File: config.mk
export PLATFORM = asap7
export DESIGN_NAME = c_st_rx_buffer
export DESIGN_NICKNAME = d
export VERILOG_FILES = /design/src/rtl/c_st_rx_buffer_pkg.sv /design/src/rtl/c_st_fifo_mem.sv /design/src/rtl/c_st_rx_buffer.sv
export SDC_FILE = /design/constraint.sdc
export NUM_CORES = 1
export LEC_CHECK = 0
export ABC_AREA = 1
export BUFFER_PORTS_ARGS = -buffer_cell BUFx2_ASAP7_75t_R
export CAP_MARGIN = 20
export CORE_MARGIN = 2.5
export CORE_UTILIZATION = 36
export CORNER = BC
export CTS_CLUSTER_DIAMETER = 20
export DETAILED_ROUTE_END_ITERATION = 12
export PLACE_DENSITY = 0.58
export SLEW_MARGIN = 5
export SYNTH_ARGS = -nofsm -noshare
export SYNTH_HDL_FRONTEND = slang
export SYNTH_SLANG_ARGS = --single-unit
File: constraint.sdc
# times in ps, capacitances in fF
create_clock -name clk -period 183 [get_ports clk]
set_input_delay 27.45 -clock clk [delete_from_list [all_inputs] [get_ports clk]]
set_output_delay 27.45 -clock clk [all_outputs]
set_load 10 [all_outputs]
File: src/rtl/c_st_rx_buffer_pkg.sv
// Shared cSt types and receive-buffer defaults for the hierIncludeC subsystem.
// Latency: n/a (types and constants only).
// Backpressure: n/a.
//
// Contents: cSizeT / cSt beat types, buffer depth and stats counter width.
package c_st_rx_buffer_pkg;

    localparam int C_ANOTHER_SIZE = 10;

    typedef logic [C_ANOTHER_SIZE-1:0] cSizeT;

    typedef struct packed {
        cSizeT cAnother;
    } cSt;

    localparam int C_ST_W        = $bits(cSt);
    localparam int C_ST_RX_DEPTH = 4;
    localparam int C_ST_RX_CNT_W = 16;

endpackage

File: src/rtl/c_st_fifo_mem.sv
// DEPTH x cSt register array backing the cSt receive FIFO.
// Latency: write lands at the clock edge; read is combinational from rd_ptr.
// Backpressure: none; the owner decides when wr_en may fire.
//
// Ports: clk; wr_en/wr_ptr/wr_data write port; rd_ptr -> rd_data async read.
module c_st_fifo_mem
    import c_st_rx_buffer_pkg::*;
#(
    parameter int DEPTH = C_ST_RX_DEPTH,
    localparam int PTR_W = $clog2(DEPTH)
) (
    input  logic              clk,
    input  logic              wr_en,
    input  logic [PTR_W-1:0]  wr_ptr,
    input  logic [C_ST_W-1:0] wr_data,
    input  logic [PTR_W-1:0]  rd_ptr,
    output logic [C_ST_W-1:0] rd_data
);

    // Storage only; contents are meaningless until written, the owner's
    // occupancy tracking guarantees unwritten entries are never presented.
    cSt memArr [DEPTH];

    always_ff @(posedge clk) begin
        if (wr_en) begin
            memArr[wr_ptr] <= cSt'(wr_data);
        end
    end

    assign rd_data = memArr[rd_ptr];

endmodule

File: src/rtl/c_st_rx_buffer.sv
// Receive buffer for the cSt ready/valid channel: small pointer FIFO between producer and consumer.
// Latency: 1 cycle from accepted push to out_vld/out_data (cut-through when empty).
// Backpressure: cSt_rdy is registered from occupancy and flush; no combinational out_rdy->cSt_rdy path.
//
// Ports: clk, rst (sync, active-high); cSt_vld/cSt_data/cSt_rdy upstream; out_vld/out_data/out_rdy
// downstream; flush discards contents; occupancy = entries held; rx_count/rx_sum only when
// C_ST_RX_STATS_EN is defined (beats accepted, saturating sum of cAnother).
module c_st_rx_buffer
    import c_st_rx_buffer_pkg::*;
#(
    parameter int DEPTH = C_ST_RX_DEPTH
`ifdef C_ST_RX_STATS_EN
    ,
    parameter int CNT_W = C_ST_RX_CNT_W
`endif
) (
    input  logic                     clk,
    input  logic                     rst,
    input  logic                     cSt_vld,
    input  logic [C_ST_W-1:0]        cSt_data,
    output logic                     cSt_rdy,
    output logic                     out_vld,
    output logic [C_ST_W-1:0]        out_data,
    input  logic                     out_rdy,
    input  logic                     flush,
    output logic [$clog2(DEPTH):0]   occupancy
`ifdef C_ST_RX_STATS_EN
    ,
    output logic [CNT_W-1:0]         rx_count,
    output logic [CNT_W-1:0]         rx_sum
`endif
);

    localparam int PTR_W = $clog2(DEPTH);
    localparam int OCC_W = PTR_W + 1;
    localparam logic [OCC_W-1:0] FULL_OCC = OCC_W'(DEPTH);

    logic [PTR_W-1:0]  wrPtr;
    logic [PTR_W-1:0]  rdPtr;
    logic [OCC_W-1:0]  occReg;
    logic [OCC_W-1:0]  occNext;
    logic              rdyReg;
    logic              pushEn;
    logic              popEn;
    logic              wrEn;
    logic [C_ST_W-1:0] rdData;

    assign pushEn = cSt_vld && rdyReg;
    assign popEn  = out_vld && out_rdy;
    // A push coinciding with flush is dropped, so it never reaches storage.
    assign wrEn   = pushEn && !flush && !rst;

    always_comb begin
        occNext = occReg;
        if (flush) begin
            occNext = '0;
        end else begin
            case ({pushEn, popEn})
                2'b10:   occNext = occReg + OCC_W'(1);
                2'b01:   occNext = occReg - OCC_W'(1);
                default: occNext = occReg;
            endcase
        end
    end

    always_ff @(posedge clk) begin
        if (rst) begin
            wrPtr  <= '0;
            rdPtr  <= '0;
            occReg <= '0;
            rdyReg <= 1'b0;
        end else begin
            occReg <= occNext;
            // Ready looks at next occupancy only, so a pop while full opens
            // the upstream port one cycle later rather than combinationally.
            rdyReg <= (occNext != FULL_OCC) && !flush;
            if (flush) begin
                wrPtr <= '0;
                rdPtr <= '0;
            end else begin
                // Pointers are exactly log2(DEPTH) bits and wrap naturally.
                if (pushEn) wrPtr <= wrPtr + PTR_W'(1);
                if (popEn)  rdPtr <= rdPtr + PTR_W'(1);
            end
        end
    end

    c_st_fifo_mem #(
        .DEPTH (DEPTH)
    ) uMem (
        .clk     (clk),
        .wr_en   (wrEn),
        .wr_ptr  (wrPtr),
        .wr_data (cSt_data),
        .rd_ptr  (rdPtr),
        .rd_data (rdData)
    );

    assign cSt_rdy   = rdyReg;
    assign occupancy = occReg;
    assign out_vld   = (occReg != '0);
    // Masked so the idle output reads as zero instead of stale storage.
    assign out_data  = out_vld ? rdData : '0;

`ifdef C_ST_RX_STATS_EN
    logic [CNT_W:0] sumWide;

    assign sumWide = {1'b0, rx_sum} + (CNT_W+1)'(cSt_data);

    // Flush does not clear the statistics; only rst does.
    always_ff @(posedge clk) begin
        if (rst) begin
            rx_count <= '0;
            rx_sum   <= '0;
        end else if (pushEn && !flush) begin
            rx_count <= rx_count + CNT_W'(1);
            rx_sum   <= sumWide[CNT_W] ? '1 : sumWide[CNT_W-1:0];
        end
    end
`endif

endmodule

==> results of run 1 <==
## metrics by stage
stage | area (sq um) | total power [uW]
2_1_floorplan | 33.1 | 646
3_3_place_gp | 37.4 | 678
3_5_place_dp | 37.4 | 679
4_1_cts | 40.6 | 944
5_1_grt | 41.0 | 969
6_report | 41.0 | 939
## power groups by stage
stage / logic, uW / clock network [uW] / registers, uW
CTS: 204 / 261 / 479
global placement: 183 / 0 / 495
detailed placement: 183 / 0 / 495
global route: 214 / 273 / 481
finish: 205 / 256 / 479
floorplan: 152 / 0 / 494
## worst max-delay path by stage
stage                            start  slack [ps]  cells after the start          end
2_1_floorplan  occupancy[0]$_SDFF_PP0_        0.05                      5  out_data[0]
3_3_place_gp   occupancy[1]$_SDFF_PP0_          11                      6  out_data[8]
3_5_place_dp   occupancy[1]$_SDFF_PP0_           9                      6  out_data[9]
4_1_cts                       register         -27                      6  out_data[1]
5_1_grt                       register         -34                      6  out_data[2]
6_report                      register         -25                      6  out_data[3]
## flip-flops by register name, summed over array words and instances (netlist names), named ones only
signal and flops:
cSt_rdy 1, occupancy 3, rdPtr 2, wrPtr 2
uMem.memArr 40
## logic make-up after synthesis
logic type,after synthesis
compound gates,100
xor+xnor,1
buf+inv,30
flops,50
simple gates,72
## placed cells by master, fill, tap and decap left out
cell type and instances:
NAND2x1 13, INVx4 2, OR4x1 1, INVx2 3
AND2x2 4, NOR2x1 38, BUFx3 13, BUFx24 1
AOI21x1 13, AND3x1 5, NAND2x2 2, DFFHQNx1 48
XOR2x2 1, AND2x4 4, BUFx6f 18, NOR2x2 3
BUFx2 36, INVx3 2, INVx5 1, NAND3x1 1
DFFHQNx2 2, NOR3x1 1, OAI21x1 2, AO21x1 72
INVx1 11, OA21x2 13
## repair_timing
item / in CTS / in global routing
pin swaps: 6 / 9
hold buffers: 11 / 0
resized for setup: 39 / 2
setup buffers: 5 / 3
hold endpoints to repair: 39 / 0
gates cloned: 1 / 0
setup endpoints to repair: 11 / 13
## worst reg2reg max path, delay by kind of cell, from the launching register on
family,cells,stage delay [ps]
buffers and inverters,2,35
AO/OA/AOI/OAI,1,14
flip-flops,1,50
AND/OR/NAND/NOR,6,77
## cells in the mapped netlist
library cell / n / area (sq um)
AND2x2: 4 / 0.350
AND2x4: 4 / 0.583
AND3x1: 5 / 0.437
AO21x1: 72 / 6.30
AOI21x1: 13 / 1.52
BUFx2: 9 / 0.656
BUFx3: 1 / 0.0875
BUFx6f: 3 / 0.437
DFFHQNx1: 50 / 14.6
INVx1: 14 / 0.612
INVx2: 2 / 0.117
INVx4: 1 / 0.0875
NAND2x1: 14 / 1.22
NAND2x2: 1 / 0.146
NAND3x1: 1 / 0.160
NOR2x1: 39 / 3.41
NOR2x2: 2 / 0.292
NOR3x1: 1 / 0.160
OA21x2: 13 / 1.33
OAI21x1: 2 / 0.233
OR4x1: 1 / 0.102
XOR2x2: 1 / 0.160
## final cells by class
cell class	instances	area, sq um	share of cell area (%)
multi-input combinational	173	16.5	40.3
timing repair buffer	61	5.95	14.5
timing repair inverter	1	0.0875	0.213
tap	68	1.98	4.83
sequential	50	14.6	35.6
clock inverter	1	0.0729	0.178
clock buffer	7	0.875	2.13
inverter	17	0.919	2.24
## layer usage
metal / GRT usage [%] / vias to the layer above / part of all wire (%)
M1: - / 949 / -
M2: 8.24 / 1151 / 43
M3: 6.85 / 70 / 44
M4: 1.89 / 23 / 7.8
M5: 1.26 / 0 / 4.2
M6: 0 / 0 / 0
M7: 0 / - / 0
==> run summary, run 1 <==
run status: finished, violations left
failing checks: setup timing
die width: 14.6 microns
Crit Path Category: reg2out
WL M3: 277 microns
endpoint class of the critical path: output pin
min-delay src: cSt_vld
Hold Path Depth: 3
Final Cycle Share: 114%
GPL Wtd Cong: 0.503
sequential share of the synthesized area: 44.2%
Psw: 256 uW
Final min period: 208 ps
crit path max-delay cell type: DFFHQNx1
antenna cells: 0
TritonCTS Sinks: 50
hold slack: 7.83 ps
via count: 2193
fmax: 4800 MHz
WL M2: 272 microns
CP Data Required Time: 156 ps
cell family with most CP delay: flip-flops
I/O pins: 30
Net Sw Frac: 27.3%
max incr delay on CP: 48 ps
total track usage: 3.73%
post-DP HPWL: 433 microns
pin count of the biggest net entering global routing: 21
maximum vdd drop: 6550 uV
placed instance count: 350
Final Util: 47.0%
worst-case reg-to-reg path depth: 9
dpl ws: 9.47 ps
P_leak: 0.0276 uW
Initial Utilization: 37.8%
r2r startpoint: occupancy[0]$_SDFF_PP0_
endpoint of the worst hold path: wrPtr[0]$_SDFFE_PP0P_
max-cap check violation count: 0
register share of total power: 51.0%
combinational family with the most area after synthesis: compound AO/OA/AOI/OAI gates
Int Pwr: 683 uW
final setup TNS: -254 ps
Reg clk slew, reported paths: 33 ps
core area: 87.2 sq um
CTS tree: done
post-synthesis cell area: 33.0 sq um
clock power share: 27.2%
CTS Buf Count: 5
Slew Viols, Final: 0
Yosys warnings: 1
CP Launch Type: register
CTS H-tree depth: 2
DR pass1 iterations: 4
M4 wire len: 49 microns
IO Port Bufs: 29
Area Overhead vs Synth: 24.4%
syn avg cell area: 0.130 sq um
Worst Path Arrival: 181 ps
die height: 14.6 microns
CTS max path bufs: 2
Filler Cells Inserted: 462
share of layout cells above drive strength 1: 33.9%
Rows: 34
Hold Path Class: in2reg
Syn Inst Count: 253
library cells used by synthesis: 22
global-route wire length before repair: 1.03 mm
compound-cell area share of the yosys netlist: 28.4%
Slew @ Worst Pin: 40.9 ps
worst setup margin: -25.3 ps
final net count: 324
Reg-to-Reg End: occupancy[2]$_SDFF_PP0_
DRT iter0 DRCs: 24
# DRC: 0
via-per-instance ratio: 5.80
Syn Nets: 268
skew final: 4.44 ps
adder-cell area share of the yosys netlist: 0%
xor/xnor share of the synthesized area: 0.486%
unrepaired setup endpoints after global routing: true
Fin. Hold Viols: 0
simple-gate share of the synthesized area: 20.8%
pwr dens: 22900 nW/um^2
vias in the first global route: 2161
endpoints failing setup: 11
clock tree root buffer cell: BUFx2
WL/cell: 1.66 microns
Final ANT Viol Nets: 0
Worst-Skew Late Latency: 42 ps
die outline area: 212 sq um
flop-to-flop setup slack: 1 ps
post-synthesis register bit count: 50
Relative slew margins: 87.2%
Worst Path Buf+Inv: 3
crit-path cells: INVx2, BUFx6f, AO21x1, AO21x1, AOI21x1, BUFx6f
worst-path maximum fanout: 8
power share of the combinational group: 21.8%
Post-Route WL: 626 microns
grt ovf: 0
non-filler cells, final: 378
No activity file was read; power rests on OpenSTA's default activity.
==> inputs of run 2 (changes only) <==
--- a/config.mk
+++ b/config.mk
@@ -6,15 +6,19 @@
 export NUM_CORES = 1
 export LEC_CHECK = 0
 export ABC_AREA = 1
+export ABC_CLOCK_PERIOD_IN_PS = 183
 export BUFFER_PORTS_ARGS = -buffer_cell BUFx2_ASAP7_75t_R
 export CAP_MARGIN = 20
 export CORE_MARGIN = 2.5
 export CORE_UTILIZATION = 36
 export CORNER = BC
+export CTS_BUF_LIST = BUFx16f_ASAP7_75t_R
 export CTS_CLUSTER_DIAMETER = 20
 export DETAILED_ROUTE_END_ITERATION = 12
 export PLACE_DENSITY = 0.58
 export SLEW_MARGIN = 5
 export SYNTH_ARGS = -nofsm -noshare
 export SYNTH_HDL_FRONTEND = slang
+export SYNTH_HIERARCHICAL = 1
+export SYNTH_MINIMUM_KEEP_SIZE = 0
 export SYNTH_SLANG_ARGS = --single-unit
==> run summary, run 2 <==
CTS max path bufs: 2
DR pass1 iterations: 4
Worst Path Arrival: 181 ps
syn avg cell area: 0.122 sq um
max reg flops: 40
clock power share: 39.1%
dpl ws: 0.522 ps
post-DP HPWL: 589 microns
cell family with most CP delay: buffers and inverters
failing checks: setup timing
antenna cells: 0
post-synthesis cell area: 44.5 sq um
DP Area: 48.8 sq um
endpoint of the worst hold path: occupancy[2]$_SDFF_PP0_
die width: 16.1 microns
r2r startpoint: cSt_rdy$_SDFF_PP0_
final net count: 424
Storage cell area: 14.0 sq um
Hold Path Class: in2reg
unrepaired setup endpoints after global routing: true
total track usage: 4.12%
grt ovf: 0
post-route cell area: 52.6 sq um
Syn Nets: 380
Int Pwr: 764 uW
CP Launch Type: register
worst setup margin: -25.7 ps
die height: 16.1 microns
Yosys warnings: 33
run status: finished, violations left
via count: 2851
pwr dens: 20000 nW/um^2
count leader, synth: OAI21x1
pin count of the biggest net entering global routing: 33
worst-path maximum fanout: 20
CP dominant cell by count: NOR2x1
P_leak: 0.0363 uW
core area: 120 sq um
Slew Viols, Final: 0
Reg clk slew, reported paths: 10 ps
Rows: 40
min-delay src: rst
worst-case reg-to-reg path depth: 7
Worst-Skew Late Latency: 34 ps
power share of the combinational group: 17.5%
WL M2: 356 microns
Final Cycle Share: 114%
endpoints failing setup: 10
top cell type's share of synthesized area: 31.5%
crit path max-delay cell type: DFFHQNx1
register share of total power: 43.4%
Reg with most FFs: uMem/memArr
crit-path cells: INVx2, BUFx10, OAI21x1, NOR2x1, NOR2x1, AND2x2, BUFx6f
Net Sw Frac: 27.5%
Area Overhead vs Synth: 18.3%
max-cap check violation count: 0
I/O pins: 30
Reg-to-Reg End: uMem/memArr[2][1]$_DFFE_PP_
IO Port Bufs: 29
max incr delay on CP: 41 ps
GPL Wtd Cong: 0.504
clock tree root buffer cell: BUFx16f
library cells used by synthesis: 26
Final Util: 44.0%
# DRC: 0
Synth area leader: DFFHQNx1
die outline area: 260 sq um
Crit Path Category: reg2out
top post-synthesis cells by area: DFFHQNx1 31%, OAI21x1 22%, NOR2x1 11%, NAND3x1 7.6%, INVx1 6.3%
Syn Inst Count: 365
Relative slew margins: 75.0%
WL M3: 411 microns
Final ANT Viol Nets: 0
Psw: 290 uW
Post-Route WL: 846 microns
Filler Cells Inserted: 624
global-route wire length before repair: 1.36 mm
Slew @ Worst Pin: 80.1 ps
Top FF cell, synth: DFFHQNx1
share of layout cells above drive strength 1: 26.2%
via-per-instance ratio: 5.83
CTS tree: done
Fin. Hold Viols: 0
sequential share of the synthesized area: 31.5%
total area of multi-input combinational cells: 24.6 sq um
TritonCTS Sinks: 48
WL/cell: 1.73 microns
DRT iter0 DRCs: 16
Initial Utilization: 37.2%
placed instance count: 474
Final min period: 209 ps
non-filler cells, final: 489
hold slack: 11.7 ps
flop-to-flop setup slack: 13 ps
post-synthesis register bit count: 48
M4 wire len: 51 microns
Worst Path Buf+Inv: 3
CP Data Required Time: 156 ps
synth cell count leaders: 85 x OAI21x1, 64 x INVx1, 55 x NOR2x1
CTS H-tree depth: 2
CTS Buf Count: 5
Post-synth ARST share: 0%
commonest non-fill, non-tap cell in the layout: OAI21x1
commonest cells after routing, fill and taps aside: 85 x OAI21x1, 61 x INVx1, 53 x NOR2x1
endpoint class of the critical path: output pin
maximum vdd drop: 12400 uV
Hold Path Depth: 3
fmax: 4790 MHz
vias in the first global route: 2750
skew final: 3.36 ps
[run 2: changes by cell type in the layout (fill, tap and decap cells not counted), moves of 10 or more]
cell | previous run | this run
AO21x1 | 72 | 1
AOI21x1 | 13 | 2
OA21x2 | 13 | 3
NOR2x1 | 38 | 53
BUFx2 | 36 | 18
INVx1 | 11 | 61
OAI21x1 | 2 | 85
NAND3x1 | 1 | 21
NAND2x1 | 13 | 27
[run 2: power by group through the flow]
stage	sequential (uW)	combinational, uW	clock [uW]
3_3_place_gp	469	176	0
3_5_place_dp	468	177	0
2_1_floorplan	466	148	0
6_report	458	185	412
5_1_grt	458	195	429
4_1_cts	459	185	416
[run 2: cell type report]
| class | count | area share (%) |
|---|---|---|
| timing repair buffer | 57 | 12.1 |
| multi-input combinational | 224 | 46.8 |
| clock buffer | 5 | 3.05 |
| inverter | 72 | 6.59 |
| timing repair inverter | 1 | 0.166 |
| clock inverter | 2 | 0.222 |
| sequential | 48 | 26.6 |
| tap | 80 | 4.43 |
[run 2: worst max path at each step]
stage / start / endpoint / slack (ps) / cells after the start
floorplan: occupancy[2]$_SDFF_PP0_ / out_data[0] / 3 / 3
global placement: rdPtr[0]$_SDFFE_PP0P_ / out_data[8] / 2 / 8
detailed placement: rdPtr[0]$_SDFFE_PP0P_ / out_data[2] / 0.5 / 8
CTS: rdPtr[0]$_SDFFE_PP0P_ / out_data[2] / -23 / 8
global route: rdPtr[0]$_SDFFE_PP0P_ / out_data[8] / -32 / 7
finish: rdPtr[0]$_SDFFE_PP0P_ / out_data[8] / -26 / 7
[run 2: tightest hold or removal path, cell delays in order]
cell and delay (ps):
BUFx2 11, INVx1 6, AND2x4 12
[run 2: cell families after synthesis]
| logic type | Yosys count | share of synthesized area [%] |
|---|---|---|
| AND/OR/NAND/NOR | 131 | 30.7 |
| buffers and inverters | 93 | 13.4 |
| AO/OA/AOI/OAI | 92 | 24.1 |
| flip-flops | 48 | 31.5 |
| XOR/XNOR | 1 | 0.360 |
[run 2: timing repair]
action | CTS | global route
hold buffers | 0 | 0
resized for setup | 41 | 10
cloned | 1 | 1
endpoints found under the setup margin | 11 | 11
pin swaps | 0 | 1
setup buffers | 5 | 1
[run 2: through the flow]
step                      TNS [ps]  total power (uW)
after CTS                     -213              1060
after detailed placement         0               646
after floorplan                  0               614
final                         -224              1050
after global placement           0               645
after global routing          -306              1080
[run 2: per-layer routing]
metal | up-vias | track usage, % | share of wire [%]
M1 | 1207 | - | -
M2 | 1530 | 8.90 | 42
M3 | 90 | 7.83 | 49
M4 | 24 | 1.67 | 6.0
M5 | 0 | 1.68 | 3.2
M6 | 0 | 0 | 0
M7 | - | 0 | 0
==> inputs of run 3 (changes only) <==
--- a/config.mk
+++ b/config.mk
@@ -6,16 +6,15 @@
 export NUM_CORES = 1
 export LEC_CHECK = 0
 export ABC_AREA = 1
-export ABC_CLOCK_PERIOD_IN_PS = 183
 export BUFFER_PORTS_ARGS = -buffer_cell BUFx2_ASAP7_75t_R
 export CAP_MARGIN = 20
 export CORE_MARGIN = 2.5
-export CORE_UTILIZATION = 36
+export CORE_UTILIZATION = 54
 export CORNER = BC
 export CTS_BUF_LIST = BUFx16f_ASAP7_75t_R
 export CTS_CLUSTER_DIAMETER = 20
 export DETAILED_ROUTE_END_ITERATION = 12
-export PLACE_DENSITY = 0.58
+export PLACE_DENSITY = 0.79
 export SLEW_MARGIN = 5
 export SYNTH_ARGS = -nofsm -noshare
 export SYNTH_HDL_FRONTEND = slang
==> run summary, run 3 (same netlist as run 2, synthesis figures left out) <==
die outline area: 198 sq um
final net count: 423
die width: 14.1 microns
max reg flops: 40
Initial Utilization: 57.1%
antenna cells: 0
power share of the combinational group: 17.4%
Crit Path Category: reg2out
Area Overhead vs Synth: 15.6%
DRT iter0 DRCs: 31
Worst Setup SP: rdPtr[0]$_SDFFE_PP0P_
Reg-to-Reg End: uMem/memArr[0][7]$_DFFE_PP_
grt ovf: 0
endpoints failing setup: 11
Slew Viols, Final: 0
skew final: 1.98 ps
final setup TNS: -216 ps
Rows: 32
GPL Wtd Cong: 0.539
Power Total: 1060 uW
Int Pwr: 765 uW
WL/cell: 1.75 microns
Reg with most FFs: uMem/memArr
global-route wire length before repair: 1.37 mm
CTS tree: done
Final min period: 207 ps
CTS Buf Count: 5
register share of total power: 43.5%
Relative slew margins: 82.7%
TritonCTS Sinks: 48
die height: 14.1 microns
fmax: 4840 MHz
Worst-Skew Late Latency: 32 ps
CP dominant cell by count: NOR2x1
maximum vdd drop: 7960 uV
worst-path maximum fanout: 20
P_leak: 0.0351 uW
# DRC: 0
run status: finished, violations left
crit path max-delay cell type: DFFHQNx1
Post-Route WL: 829 microns
pin count of the biggest net entering global routing: 21
DR pass1 iterations: 2
hold buffer count at cts: 0
Psw: 293 uW
commonest cells after routing, fill and taps aside: 85 x OAI21x1, 62 x INVx1, 55 x NOR2x1
clock power share: 39.1%
endpoint class of the critical path: output pin
Final ANT Viol Nets: 0
IO Port Bufs: 29
failing checks: setup timing
Slew @ Worst Pin: 55.3 ps
crit-path cells: INVx2, BUFx10, OAI21x1, NOR2x1, NOR2x1, AND2x2, BUFx4f
Hold Path Class: in2reg
Reg clk slew, reported paths: 9 ps
share of layout cells above drive strength 1: 25.4%
I/O pins: 30
CTS max path bufs: 2
Net Sw Frac: 27.7%
CTS H-tree depth: 2
via count: 2870
CP Data Required Time: 156 ps
clock tree root buffer cell: BUFx16f
r2r startpoint: cSt_rdy$_SDFF_PP0_
Worst Path Arrival: 179 ps
total track usage: 5.32%
flop-to-flop setup slack: 18 ps
Fin. Hold Viols: 0
crit path capture: out_data[1]
unrepaired setup endpoints after global routing: true
Final Cycle Share: 113%
CP Launch Type: register
worst-case reg-to-reg path depth: 7
commonest non-fill, non-tap cell in the layout: OAI21x1
worst setup margin: -23.5 ps
pwr dens: 20600 nW/um^2
vias in the first global route: 2848
core area: 77.9 sq um
post-DP HPWL: 627 microns
via-per-instance ratio: 6.07
max-cap check violation count: 0
max incr delay on CP: 41 ps
==> run 3: cell types whose count changed in the layout (fill, tap and decap cells not counted) <==
cell	delta
BUFx12f	-1
BUFx2	+1
BUFx3	+6
BUFx4f	-1
BUFx6f	-6
INVx1	+1
INVx2	-1
INVx3	+3
INVx4	-2
NOR2x1	+2
NOR2x2	-2
==> run 3: cell type report <==
| class | instances | area [sq um] |
|---|---|---|
| Multi-Input combinational cell | 224 | 24.5 |
| Timing Repair inverter | 1 | 0.0729 |
| Clock inverter | 3 | 0.175 |
| Timing Repair Buffer | 56 | 5.73 |
| Sequential cell | 48 | 14.0 |
| Inverter | 72 | 3.46 |
| Clock buffer | 5 | 1.60 |
| Tap cell | 64 | 1.87 |
| Fill cell | 411 | 26.5 |
==> run 3: how the worst min path moves through the flow <==
| stage | startpoint | endpoint | cells past startpoint |
|---|---|---|---|
| finish | rst | occupancy[2]$_SDFF_PP0_ | 3 |
| global route | rst | occupancy[2]$_SDFF_PP0_ | 3 |
| CTS | rst | occupancy[2]$_SDFF_PP0_ | 3 |
| detailed placement | uMem/memArr[3][7]$_DFFE_PP_ | uMem/memArr[3][7]$_DFFE_PP_ | 3 |
| global placement | uMem/memArr[3][7]$_DFFE_PP_ | uMem/memArr[3][7]$_DFFE_PP_ | 3 |
| floorplan | cSt_data[0] | uMem/memArr[1][0]$_DFFE_PP_ | 2 |
==> run 3: per-stage QoR <==
step	utilization, %	instance area [sq um]	worst slack (ps)	hold WS, ps	cells
2_1_floorplan	-	44.5	2.95	32.0	365
3_3_place_gp	62.2	48.5	-0.340	44.5	461
4_1_cts	65.9	51.3	-21.7	12.4	472
6_report	66.0	51.4	-23.5	13.7	473
5_1_grt	66.0	51.4	-30.4	12.9	473
3_5_place_dp	62.2	48.5	-4.47	44.8	461
==> run 3: metal layers <==
metal / routed length, microns / track usage [%] / up-vias
M5: 31 / 1.51 / 0
M6: 0 / 0 / 0
M2: 307 / 11.0 / 1518
M4: 59 / 1.78 / 30
M7: 0 / 0 / -
M3: 429 / 11.3 / 116
M1: - / - / 1206
==> run 3: critical path, delay by kind of cell (launching register included) <==
family / cells / cell delay, ps
compound gates: 1 / 13
simple gates: 3 / 35
buf+inv: 3 / 49
flops: 1 / 41
==> run 3: what timing repair did <==
item	CTS	global route
resized for setup	38	2
pin swaps	0	0
gates cloned	2	1
setup buffers	1	0
endpoints found under the setup margin	11	11
==> run 3: power groups by stage <==
stage,sequential [uW],combinational [uW],clock [uW]
floorplan,466,148,0
global placement,471,175,0
detailed placement,470,178,0
CTS,460,184,414
global route,461,193,425
finish,460,184,413
